===== src/rtl/serial_adder_if.sv =====
// Request/result bundle for the bit-serial adder: operands and start travel in,
// status and the held result travel out.
interface serial_adder_if #(
  parameter int WIDTH = 8
);
  logic             start;
  logic [WIDTH-1:0] a;
  logic [WIDTH-1:0] b;
  logic             cin;
  logic             busy;
  logic             done;
  logic [WIDTH-1:0] sum;
  logic             cout;

  modport master (
    output start, a, b, cin,
    input  busy, done, sum, cout
  );

  modport slave (
    input  start, a, b, cin,
    output busy, done, sum, cout
  );
endinterface


===== src/rtl/serial_adder.sv =====
// Bit-serial WIDTH-bit adder: one full-adder cell walks the operands LSB first,
// holding its carry in a flop between bits, and publishes sum/cout when finished.
module serial_adder #(
  parameter int WIDTH = 8
) (
  input  logic          clk,
  input  logic          rst_n,
  serial_adder_if.slave bus
);

  localparam int CW = $clog2(WIDTH + 1);
  localparam logic [CW-1:0] LAST = CW'(WIDTH - 1);

  typedef enum logic [1:0] {IDLE, RUN, DONE} state_e;

  state_e           state_q;
  logic [WIDTH-1:0] sa_q;
  logic [WIDTH-1:0] sb_q;
  logic [WIDTH-1:0] ps_q;
  logic [WIDTH-1:0] sum_q;
  logic             c_q;
  logic             cout_q;
  logic [CW-1:0]    cnt_q;

  logic             s_bit;
  logic             c_bit;
  logic [WIDTH-1:0] ps_d;

  // The single full-adder cell; ps_d is built with a shift then top-bit insert
  // so the same expression also holds for WIDTH=1.
  always_comb begin
    s_bit = sa_q[0] ^ sb_q[0] ^ c_q;
    c_bit = (sa_q[0] & sb_q[0]) | (c_q & (sa_q[0] ^ sb_q[0]));
    ps_d  = ps_q >> 1;
    ps_d[WIDTH-1] = s_bit;
  end

  always_ff @(posedge clk or negedge rst_n) begin
    if (!rst_n) begin
      state_q <= IDLE;
      sa_q    <= '0;
      sb_q    <= '0;
      ps_q    <= '0;
      sum_q   <= '0;
      c_q     <= 1'b0;
      cout_q  <= 1'b0;
      cnt_q   <= '0;
    end else begin
      case (state_q)
        IDLE: begin
          if (bus.start) begin
            sa_q    <= bus.a;
            sb_q    <= bus.b;
            c_q     <= bus.cin;
            ps_q    <= '0;
            cnt_q   <= '0;
            state_q <= RUN;
          end
        end
        RUN: begin
          sa_q  <= sa_q >> 1;
          sb_q  <= sb_q >> 1;
          ps_q  <= ps_d;
          c_q   <= c_bit;
          cnt_q <= cnt_q + CW'(1);
          // Result registers move only here, so partial sums never leak out.
          if (cnt_q == LAST) begin
            sum_q   <= ps_d;
            cout_q  <= c_bit;
            state_q <= DONE;
          end
        end
        DONE:    state_q <= IDLE;
        default: state_q <= IDLE;
      endcase
    end
  end

  assign bus.busy = (state_q == RUN);
  assign bus.done = (state_q == DONE);
  assign bus.sum  = sum_q;
  assign bus.cout = cout_q;

endmodule

===== src/flat_wrapper.sv =====
// flat-port wrapper written by rule: the top's interface ports become plain ports
module serial_adder_flat 
#(
  parameter int WIDTH = 8
)
  (clk, rst_n, bus_start, bus_a, bus_b, bus_cin, bus_busy, bus_done, bus_sum, bus_cout);
  serial_adder_if #(.WIDTH(WIDTH)) bus_i ();
  input  logic clk;
  input  logic rst_n;
  input wire logic [$bits(bus_i.start)-1:0] bus_start;
  input wire logic [$bits(bus_i.a)-1:0] bus_a;
  input wire logic [$bits(bus_i.b)-1:0] bus_b;
  input wire logic [$bits(bus_i.cin)-1:0] bus_cin;
  output wire logic [$bits(bus_i.busy)-1:0] bus_busy;
  output wire logic [$bits(bus_i.done)-1:0] bus_done;
  output wire logic [$bits(bus_i.sum)-1:0] bus_sum;
  output wire logic [$bits(bus_i.cout)-1:0] bus_cout;
  assign bus_i.start = bus_start;
  assign bus_i.a = bus_a;
  assign bus_i.b = bus_b;
  assign bus_i.cin = bus_cin;
  assign bus_busy = bus_i.busy;
  assign bus_done = bus_i.done;
  assign bus_sum = bus_i.sum;
  assign bus_cout = bus_i.cout;
  serial_adder #(.WIDTH(WIDTH)) u_core (.clk(clk), .rst_n(rst_n), .bus(bus_i));
endmodule

===== config.mk =====
export PLATFORM = ihp-sg13g2
export DESIGN_NAME = serial_adder_flat
export DESIGN_NICKNAME = d
export VERILOG_FILES = /design/src/rtl/serial_adder_if.sv /design/src/rtl/serial_adder.sv /design/src/flat_wrapper.sv
export SDC_FILE = /design/constraint.sdc
export NUM_CORES = 1
export LEC_CHECK = 0
export ABC_AREA = 1
export BUFFER_PORTS_ARGS = -buffer_cell sg13g2_buf_2
export CAP_MARGIN = 20
export CORE_ASPECT_RATIO = 0.75
export CORE_MARGIN = 35
export CORE_UTILIZATION = 55
export DETAILED_ROUTE_END_ITERATION = 10
export MAX_ROUTING_LAYER = Metal4
export PLACE_DENSITY = 0.8
export SLEW_MARGIN = 20
export SYNTH_ARGS = -nofsm -noshare
export SYNTH_HDL_FRONTEND = slang
export SYNTH_SLANG_ARGS = --single-unit

===== constraint.sdc =====
create_clock -name clk -period 1 [get_ports clk]
set_clock_uncertainty 0.1 [all_clocks]
set_input_delay 0.25 -clock clk [delete_from_list [all_inputs] [get_ports clk]]
set_output_delay 0.25 -clock clk [all_outputs]
set_load 0.01 [all_outputs]

---- After elaboration in Yosys (flattened, before gate mapping) ----
Cells that the tools add are included.
cells by class
  bitwise operators ....................... 5
  reduce and logical (&&, ||, !) cells .... 5
  mux-type cells .......................... 13
  eq/ne operators ......................... 5
  add/sub/neg operators ................... 1
operators with widths
  cell                 number
  $pmux 8 s2           3
  $mux 8               3
  $pmux 4 s2           1
  $reduce_and 2->1     3
  $add 4x1->4 const B  1
  $eq 4x3->1 const B   1
  $mux 2               2
  $mux 4               1
  $pmux 2 s2           1
  $and 1x1->1          2
  $eq 2x1->1 const B   1
  $eq 2x2->1 const B   1
  $logic_not 2->1      1
  $ne 2x1->1 const B   1
  $ne 2x2->1 const B   1
  $pmux 1 s2           1
  $reduce_bool 2->1    1
  $xor 1x1->1          2
  $mux 1               1
  $or 1x1->1           1
storage, ports and cells
  logic and storage cells ................. 37
  output and inout port bits .............. 11
  bits in registers ....................... 40

---- Logic depth before layout (Yosys ltp) ----
Gate-level depths: netlist (run 1).
  depth in word-level cells ............... 4
  mapped depth ............................ 6
  depth with buffers taken out ............ 6

---- Least setup slack after synthesis (run 1) ----
No wires, ideal clock.
  path kind ............................... reg2reg
  start ................................... reg u_core.state_q[0]
  end ..................................... reg u_core.cout_q (netlist: u_core.bus.cout)
  arrival time ............................ 0.685 ns
  clock period less this slack ............ 0.904 ns
  slack ................................... 0.096 ns
  cell stages (with the launch flop) ...... 6
  data required time ...................... 0.782 ns
  path through ............................ dfrbpq_1 -> nand2_2 -> buf_4 -> nor3_2 -> nand2_1 -> nand2_1
between the ends
  cells in the longest elaborated chain, start to end .. 2
ends and longest elaborated chain
  element                            RTL line            RTL
  start: declaration                 serial_adder.sv:16  state_e state_q;
  start signal: assignment           serial_adder.sv:40  state_q <= IDLE;
  start signal: assignment           serial_adder.sv:57  state_q <= RUN;
  start signal: assignment           serial_adder.sv:70  state_q <= DONE;
  $eq 2x1->1                         serial_adder.sv:49  case (state_q)
  $reduce_and 2->1 (no source line)  --
  end signal: assignment             serial_adder.sv:69  cout_q <= c_bit;
  end: declaration                   serial_adder.sv:22  logic cout_q;
Every way passes these cells.
A chain may end at the register's enable or synchronous reset.

---- Final worst setup path (run 1) ----
  start ................................... reg u_core.state_q[1]
  end ..................................... reg u_core.sum_q[1] (netlist: u_core.bus.sum[1])
between the ends
  cells in the longest elaborated chain, start to end .. 2
ends and longest elaborated chain
  element                            RTL line            RTL
  $eq 2x1->1                         serial_adder.sv:49
  $reduce_and 2->1 (no source line)  --
  end signal: assignment             serial_adder.sv:68  sum_q <= ps_d;
  end: declaration                   serial_adder.sv:20  logic [WIDTH-1:0] sum_q;
Every way passes these cells.

==> results of run 1 <==
-- final timing paths --
check / from / end / cells after the start
worst max-delay path: u_core.state_q[1] / u_core.bus.sum[1] / 8
worst min-delay path: bus_a[7] / u_core.sa_q[7] / 3
worst max register to register: u_core.state_q[1] / u_core.bus.sum[1] / 8
worst min register to register: u_core.bus.sum[4] / u_core.bus.sum[4] / 2
max in group asynchronous: rst_n / u_core.sb_q[1] / 2
min in group asynchronous: rst_n / u_core.sb_q[6] / 1
-- logic make-up after synthesis --
kind of cell              count (synthesis)  share of synthesized area
DFF                                      39                      0.602
and+or+nand+nor                          91                      0.218
xor gates and xnor gates                  1                    0.00457
buffers and inverters                    23                     0.0492
AOI/OAI and AO/OA                        44                      0.126
-- routing by layer --
metal | vias to the layer above | GRT usage
Metal4 | 0 | 0
Metal2 | 712 | 0.111
Metal1 | 803 | -
Metal3 | 45 | 0.0655
Metal5 | - | -
-- cells in the mapped netlist (all sizes together) --
cell type / count
nor2b: 2
nor2: 21
dfrbpq: 39
nand3: 5
inv: 16
xnor2: 1
o21ai: 25
nand2: 62
buf: 7
nor3: 1
a21oi: 19
-- per-stage QoR --
step | setup TNS (ns) | util | worst slack, ns | area (um^2) | power [W]
2_1_floorplan | 0 | - | 0.0960 | 3170 | 0.00424
3_3_place_gp | -0.00763 | 0.691 | -0.00763 | 3650 | 0.00477
3_5_place_dp | -0.0405 | 0.691 | -0.0192 | 3650 | 0.00489
4_1_cts | 0 | 0.728 | 0.000693 | 3840 | 0.00567
5_1_grt | -0.562 | 0.760 | -0.0675 | 4010 | 0.00621
6_report | -0.0104 | 0.760 | -0.00981 | 4010 | 0.00591
-- area by class of cell --
type | count | area [um^2]
clock inverter | 1 | 5.44
fill | 216 | 1270
clock buffer | 9 | 131
inverter | 16 | 99.8
sequential | 39 | 1920
multi-input combinational | 136 | 1170
timing repair buffer | 66 | 688
-- registers in the layout (all words and copies together) (netlist names) --
| name | flops |
|---|---|
| u_core.sa_q | 8 |
| u_core.bus.sum | 8 |
| u_core.bus.cout | 1 |
| u_core.cnt_q | 4 |
| u_core.sb_q | 8 |
| u_core.c_q | 1 |
| u_core.state_q | 2 |
| u_core.ps_q | 7 |
-- power by group through the flow --
stage | clock network, W | registers, W | logic, W
6_report | 0.000679 | 0.00335 | 0.00189
2_1_floorplan | 0 | 0.00331 | 0.000927
4_1_cts | 0.000686 | 0.00332 | 0.00166
3_3_place_gp | 0 | 0.00331 | 0.00145
3_5_place_dp | 0 | 0.00334 | 0.00155
5_1_grt | 0.000739 | 0.00338 | 0.00209
-- repair_timing --
item / in CTS / in global routing
setup endpoints to repair: 8 / 22
pin swaps: 0 / 11
resized for setup: 5 / 32
setup buffers: 4 / 6
-- worst register-to-register path, stage by stage, from the launching register on --
cell	delay, ns
dfrbpq_2	0.20
inv_4	0.03
nand2_2	0.08
inv_4	0.05
buf_4	0.12
nand2_2	0.10
buf_8	0.11
nand2_1	0.06
nand2_2	0.06
==> results.md, run 1 <==
- Clk pwr share: 0.115
- Failing checks: negative setup slack
- Highest routed metal layer: Metal4
- CTS tree: built
- DRT iter0 DRCs: 85
- Crit-path slowest cell: dfrbpq_2
- Setup violators final: 2
- Mapped cell area: 0.00317 mm^2
- Sequential element share of the synthesized area: 0.602
- DR WL/cell: 26.4 um
- Max incr delay on CP: ~0.20 ns
- Clock latency on the worst-skew pair: ~0.22 ns
- Worst-Margin Slew: 0.237 ns
- Slew HR: 0.905
- RSZ-0062 raised after global routing: yes
- Status: complete, but fails checks
- Overall routing resource usage: 0.0594
- # rows: 16
- RePlAce Congestion: ~0.62
- Most frequent cells in the layout: nand2_1 (43), buf_2 (36), dfrbpq_1 (35), o21ai_1 (25), nor2_1 (20)
- Initial antenna violation count: 0
- WP buf/inv: 4
- WP data required: 1.01 ns
- CP max FO: 8
- WL Metal2: 4.10 mm
- Largest net degree at the start of global routing: 9
- DRT antenna net count: 0
- Diode count: 0
- Leak Pwr: 110 nW
- Part of the cycle the worst path needs: 1.01
- WL Metal4: 234 um
- GR Overflow Total: 0
- DRT Pass-1 Iters: 4
- Top area cells in the synthesized netlist: dfrbpq_1 (60%), nand2_1 (14%), o21ai_1 (7.1%)
- Tap Cells: 0
- Clk sinks: 39
- Initial Util: 0.601
- Hold slack: 0.103 ns
- Mapped Cells: between 150 and 200
- Setup ws final: -0.00981 ns
- Mean Syn Cell Area: roughly 16 um^2
- R2R Setup Slk: -0.01 ns
- Post-CTS Hold Buffers: 0
- Cell family with most CP delay: buffers and inverters
- Die height: 136 um
- Logic pwr share: 0.319
- Vias after detailed routing: 1560
- First-pass GRT wire length: 9.96 mm
- Dominant cell type by area after synthesis: dfrbpq_1
- Drt via density: 5.84
- I/O Buffers: 30
- Pwr Density: about 1500 mW/mm^2
- Share of cells above drive strength 1: 0.318
- Final #Nets: 288
- Peak supply drop: 0.0108 V
- Final-report max-slew violation count: 0
- Commonest non-fill, non-tap cell in the layout: nand2_1
- DRC: 0
- Fin crit period: 1.01 ns
- Crit path cell chain: inv_4, nand2_2, inv_4, buf_4, nand2_2, buf_8, nand2_1, nand2_2
- Syn-to-layout area delta: 26.5%
- Vias in the first global route: 1513
- Synth Net Count: 218
- Clk buf depth: 2
- Worst-path clk slew: ~0.040 ns
- Die ar.: 0.0214 mm^2
- CTS root buffer: buf_4
- Critical Path AT: a little over 1 ns
- Syn. warnings: 1
- CTS Buf Count: 9
- Crit path top cell by count: nand2_2
- Post-synth top area share: 0.602
- Die X: 158 um
- Max_cap viols: 0
- Worst min path class: input port to register
- Max-fanout violation count: 0
- FF+latch count, synth: 39
- Core area: 0.00528 mm^2
- Final std cells w/o fill: 267
- Drt total wl: 7.05 mm
- Pint: 0.00425 W
- Cell variety after synth: 17
- Kind of critical path: register to register
- Nature of the critical path endpoint: register
- Net switching power: 0.00167 W
- Switching part of the total power: 0.282
- Placed insts: 249
- F_max: 0.990 GHz
- Metal3 WL: 2.72 mm
- CP Launch Type: register
- Final HPWL DP: 5.08 mm
- Boundary Pins: 31
- Hold Violations, Final: 0
- Sequential group share of total power: 0.566
- H-tree Lvls: 3
No activity file was read; power rests on OpenSTA's default activity.
==> inputs of run 2 (changes only) <==
--- a/config.mk
+++ b/config.mk
@@ -12,7 +12,6 @@
 export CORE_MARGIN = 35
 export CORE_UTILIZATION = 55
 export DETAILED_ROUTE_END_ITERATION = 10
-export MAX_ROUTING_LAYER = Metal4
 export PLACE_DENSITY = 0.8
 export SLEW_MARGIN = 20
 export SYNTH_ARGS = -nofsm -noshare
==> results.md, run 2 (same netlist as run 1, synthesis figures left out) <==
- CTS Buf Count: 9
- Placed cell area: 0.00365 mm^2
- RePlAce Congestion: 0.501
- Die height: about 140 um
- Largest net degree at the start of global routing: 9
- WL Metal2: 3.76 mm
- Peak supply drop: ~0.0099 V
- Overall routing resource usage: 0.0429
- Hold Violations, Final: 0
- CTS root buffer: buf_4
- First-pass GRT wire length: 9.92 mm
- Vias after detailed routing: 1578
- Drt total wl: 6.95 mm
- Diode count: 0
- Pint: approximately 0.0042 W
- Metal3 WL: 2.80 mm
- Syn-to-layout area delta: 25.7%
- Clk pwr share: 0.115
- Cell family with most CP delay: buffers and inverters
- Leak Pwr: between 100 and 150 nW
- Initial Util: 0.601
- Most frequent cells in the layout: nand2_1 (43), buf_2 (36), dfrbpq_1 (35), o21ai_1 (25), nor2_1 (20)
- Setup violators final: 0
- Clk buf depth: 2
- DRT Pass-1 Iters: 4
- Boundary Pins: 31
- Vias in the first global route: 1501
- Clock latency on the worst-skew pair: 0.23 ns
- Design Area, Final: about 0.0040 mm^2
- Logic pwr share: 0.316
- Power, Total: 0.00588 W
- H-tree Lvls: 3
- CP max FO: 8
- Die X: 158 um
- Drt via density: roughly 6.0
- F_max: 1.00 GHz
- Pwr Density: roughly 1500 mW/mm^2
- Worst-Margin Slew: 0.221 ns
- DRT iter0 DRCs: ~130
- # rows: 16
- Final-report max-slew violation count: 0
- Tap Cells: 0
- Final #Nets: ~290
- CTS tree: built
- Die ar.: 0.0214 mm^2
- CP Launch Type: register
- Share of cells above drive strength 1: 0.321
- Initial antenna violation count: 0
- Post-CTS Hold Buffers: 0
- Fin crit period: 0.999 ns
- I/O Buffers: 30
- WP data required: 1.01 ns
- Max_cap viols: 0
- Kind of critical path: register to register
- DR WL/cell: 26.2 um
- GR Overflow Total: 0
- Status: completed
- Worst-path clk slew: 0.04 ns
- WL Metal4: 393 um
- Max-fanout violation count: 0
- Part of the cycle the worst path needs: 0.999
- Net switching power: roughly 0.0016 W
- DRC: 0
- Clk sinks: 39
- DRT antenna net count: 0
- Sequential group share of total power: 0.569
- Worst min path class: input port to register
- Core area: 0.00528 mm^2
- Highest routed metal layer: Metal4
- Crit path cell chain: inv_4, nand2_2, inv_4, buf_4, nand2_2, buf_4, nand2_1, nand2_2
- Setup TNS: 0 ns
- Hold slack: between 0.1 and 0.15 ns
- RSZ-0062 raised after global routing: yes
- Slew HR: 0.912
- Critical Path AT: 1.01 ns
- Commonest non-fill, non-tap cell in the layout: nand2_1
- WP buf/inv: 4
- Crit-path slowest cell: dfrbpq_2
- Crit path top cell by count: nand2_2
- Nature of the critical path endpoint: register
- Switching part of the total power: 0.280
- Setup slack after placement: -0.0192 ns
- Setup ws final: around 0.0012 ns
- Final HPWL DP: 5.08 mm
- Max incr delay on CP: 0.20 ns
-- run 2: changes by cell type in the layout (fill, tap and decap cells not counted), sizes merged --
cell and delta:
buf -2
-- run 2: per-layer routing --
metal,GRT usage,up-vias
Metal1,-,799
Metal5,0,-
Metal2,0.111,726
Metal4,0,0
Metal3,0.0657,53
-- run 2: metrics by stage --
step,instances,utilization
after floorplan,198,-
after global placement,249,0.691
after detailed placement,249,0.691
after CTS,263,0.728
after global routing,265,0.755
final,265,0.755
-- run 2: layout make-up --
type / instances / area, um^2
timing repair buffer: 64 / 664
fill: 224 / 1290
inverter: 16 / 99.8
sequential: 39 / 1920
clock inverter: 1 / 5.44
clock buffer: 9 / 131
multi-input combinational: 136 / 1170
-- run 2: timing repair --
action                                 in CTS  in global routing
pin swaps                                   0                 11
endpoints found under the hold margin       0                  0
setup endpoints to repair                   8                 22
setup buffers                               4                  4
gates resized for setup                     5                 31
-- run 2: worst register-to-register path: stages, from the launching register on --
cell,delay (ns)
dfrbpq_2,0.20
inv_4,0.03
nand2_2,0.08
inv_4,0.05
buf_4,0.12
nand2_2,0.08
buf_4,0.11
nand2_1,0.06
nand2_2,0.06
-- run 2: power groups by stage --
stage / Clock (W) / Sequential, W / Combinational [W]
after global routing: 0.000739 / 0.00338 / 0.00206
after floorplan: 0 / 0.00331 / 0.000927
after detailed placement: 0 / 0.00334 / 0.00155
final: 0.000677 / 0.00335 / 0.00186
after CTS: 0.000686 / 0.00332 / 0.00166
after global placement: 0 / 0.00331 / 0.00145
-- run 2: path summary, 6_finish.rpt --
kind / slack, ns / startpoint / cells past startpoint / to
setup / recovery: 0.001 / u_core.state_q[1] / 8 / u_core.bus.sum[1]
hold / removal: 0.10 / bus_a[7] / 3 / u_core.sa_q[7]
setup reg to reg: 0.001 / u_core.state_q[1] / 8 / u_core.bus.sum[1]
hold reg to reg: 0.19 / u_core.bus.sum[4] / 2 / u_core.bus.sum[4]
max in group asynchronous: 0.37 / rst_n / 2 / u_core.sb_q[1]
min in group asynchronous: 0.15 / rst_n / 1 / u_core.sb_q[6]
==> inputs of run 3 (changes only) <==
--- a/config.mk
+++ b/config.mk
@@ -10,9 +10,9 @@
 export CAP_MARGIN = 20
 export CORE_ASPECT_RATIO = 0.75
 export CORE_MARGIN = 35
-export CORE_UTILIZATION = 55
+export CORE_UTILIZATION = 35
 export DETAILED_ROUTE_END_ITERATION = 10
-export PLACE_DENSITY = 0.8
+export PLACE_DENSITY = 0.55
 export SLEW_MARGIN = 20
 export SYNTH_ARGS = -nofsm -noshare
 export SYNTH_HDL_FRONTEND = slang
==> results.md, run 3 (same netlist as run 1, synthesis figures left out) <==
- Status: complete, but fails checks
- Failing checks: negative setup slack
- Setup ws final: -0.0329 ns
- Highest routed metal layer: Metal4
- Die ar.: 0.0274 mm^2
- CP Launch Type: register
- Crit path top cell by count: buf_8
- Hold slack: 0.0918 ns
- Crit-path slowest cell: dfrbpq_2
- WP data required: 0.65 ns
- F_max: 0.968 GHz
- Die X: 180 um
- H-tree Lvls: 3
- WP buf/inv: 4
- Clock latency on the worst-skew pair: 0.23 ns
- Largest net degree at the start of global routing: 9
- Syn-to-layout area delta: 26.2%
- RePlAce Congestion: 0.490
- DRT antenna net count: 0
- Most frequent cells in the layout: nand2_1 (60), buf_2 (37), dfrbpq_1 (37), o21ai_1 (25), a21oi_1 (19)
- Overall routing resource usage: 0.0335
- Metal3 WL: roughly 3.3 mm
- Max_cap viols: 0
- Crit path cell chain: inv_4, nand2_2, inv_2, buf_8, buf_8
- R2R Setup Slk: approximately 0.01 ns
- Setup violators final: 2
- Clk sinks: 39
- Max incr delay on CP: roughly 0.2 ns
- Cell family with most CP delay: flip-flops
- DR WL/cell: 23.9 um
- Diode count: 0
- Nature of the critical path endpoint: output port
- Commonest non-fill, non-tap cell in the layout: nand2_1
- Die height: between 150 and 200 um
- DRT Pass-1 Iters: 4
- Worst-Margin Slew: around 0.12 ns
- Worst min path class: input port to register
- CTS Buf Count: 9
- Core area: 0.00869 mm^2
- Vias after detailed routing: ~1500
- Final-report max-slew violation count: 0
- Min-Delay Path Depth: 3
- R2r worst-path depth: 8
- I/O Buffers: 30
- Worst-path clk slew: about 0.04 ns
- Final HPWL DP: 5.02 mm
- DRC: 0
- Drt total wl: 6.45 mm
- GR Overflow Total: 0
- Max-fanout violation count: 0
- Pwr Density: 1450 mW/mm^2
- Initial antenna violation count: 0
- Tap Cells: 0
- Fin crit period: 1.03 ns
- First-pass GRT wire length: 10.2 mm
- Worst hold endpoint: u_core.sa_q[7]
- Peak supply drop: 0.0102 V
- Initial Util: 0.365
- RR Startpoint: u_core.state_q[1]
- Kind of critical path: register to output port
- RSZ-0062 raised after global routing: yes
- Share of cells above drive strength 1: 0.270
- DRT iter0 DRCs: 72
- # rows: 21
- Part of the cycle the worst path needs: 1.03
- Boundary Pins: 31
- Critical Path AT: ~0.68 ns
- WL Metal4: 12 um
- Final #Nets: 291
- Reg-to-Reg End: u_core.sb_q[5]
- Hold Violations, Final: 0
- CP max FO: 2
- Clk buf depth: 2
- CTS root buffer: buf_4
- WL Metal2: 3.11 mm
- Vias in the first global route: 1654
- CTS tree: built
- Min-delay src: bus_a[7]
- Slew HR: 0.950
- Drt via density: between 5 and 6
- Setup slack after placement: -0.00206 ns
- Leak Pwr: 311 nW
-- run 3: worst max-delay path by stage --
stage / cells past startpoint / to / slack, ns / startpoint
floorplan: 4 / u_core.sb_q[4] / 0.1 / bus_start
finish: 5 / bus_busy / -0.03 / u_core.state_q[1]
global route: 5 / bus_busy / -0.10 / u_core.state_q[1]
detailed placement: 6 / u_core.cnt_q[2] / -0.002 / bus_start
CTS: 5 / bus_busy / -0.05 / u_core.state_q[1]
global placement: 5 / u_core.sa_q[5] / 0.01 / bus_start
-- run 3: layout make-up --
class	count	area [um^2]
Fill cell	544	4680
Sequential cell	39	1910
Multi-Input combinational cell	136	1120
Timing Repair Buffer	69	740
Clock buffer	9	131
Inverter	16	96.2
Clock inverter	1	5.44
-- run 3: per-layer routing --
layer	vias up	track usage
Metal4	0	0
Metal2	656	0.0698
Metal1	810	-
Metal5	-	0
Metal3	8	0.0644
-- run 3: what timing repair did --
| action | in CTS | in global routing |
|---|---|---|
| hold buffers | 0 | 0 |
| setup endpoints to repair | 3 | 34 |
| resized for setup | 8 | 8 |
| setup buffers | 4 | 4 |
| pin swaps | 0 | 1 |
-- run 3: worst register-to-register path: cells and delay by family (launching register included) --
family	cells	stage delay, ns
and+or+nand+nor	1	0.05
DFF	1	0.20
AOI/OAI and AO/OA	2	0.14
buffers and inverters	5	0.37
-- run 3: where the power goes --
| group | internal, W | switching [W] |
|---|---|---|
| logic | 0.000861 | 0.000958 |
| clock network | 0.000332 | 0.000344 |
| registers | 0.00307 | 0.000236 |
| total | 0.00426 | 0.00154 |
-- run 3: through the flow --
step / setup TNS (ns) / utilization / area, um^2 / std cells / total power [W]
2_1_floorplan: 0 / - / 3170 / 198 / 0.00424
3_3_place_gp: 0 / 0.430 / 3730 / 253 / 0.00498
3_5_place_dp: -0.00206 / 0.430 / 3730 / 253 / 0.00500
4_1_cts: -0.0994 / 0.453 / 3930 / 267 / 0.00578
5_1_grt: -0.872 / 0.461 / 4000 / 270 / 0.00618
6_report: -0.0472 / 0.461 / 4000 / 270 / 0.00580
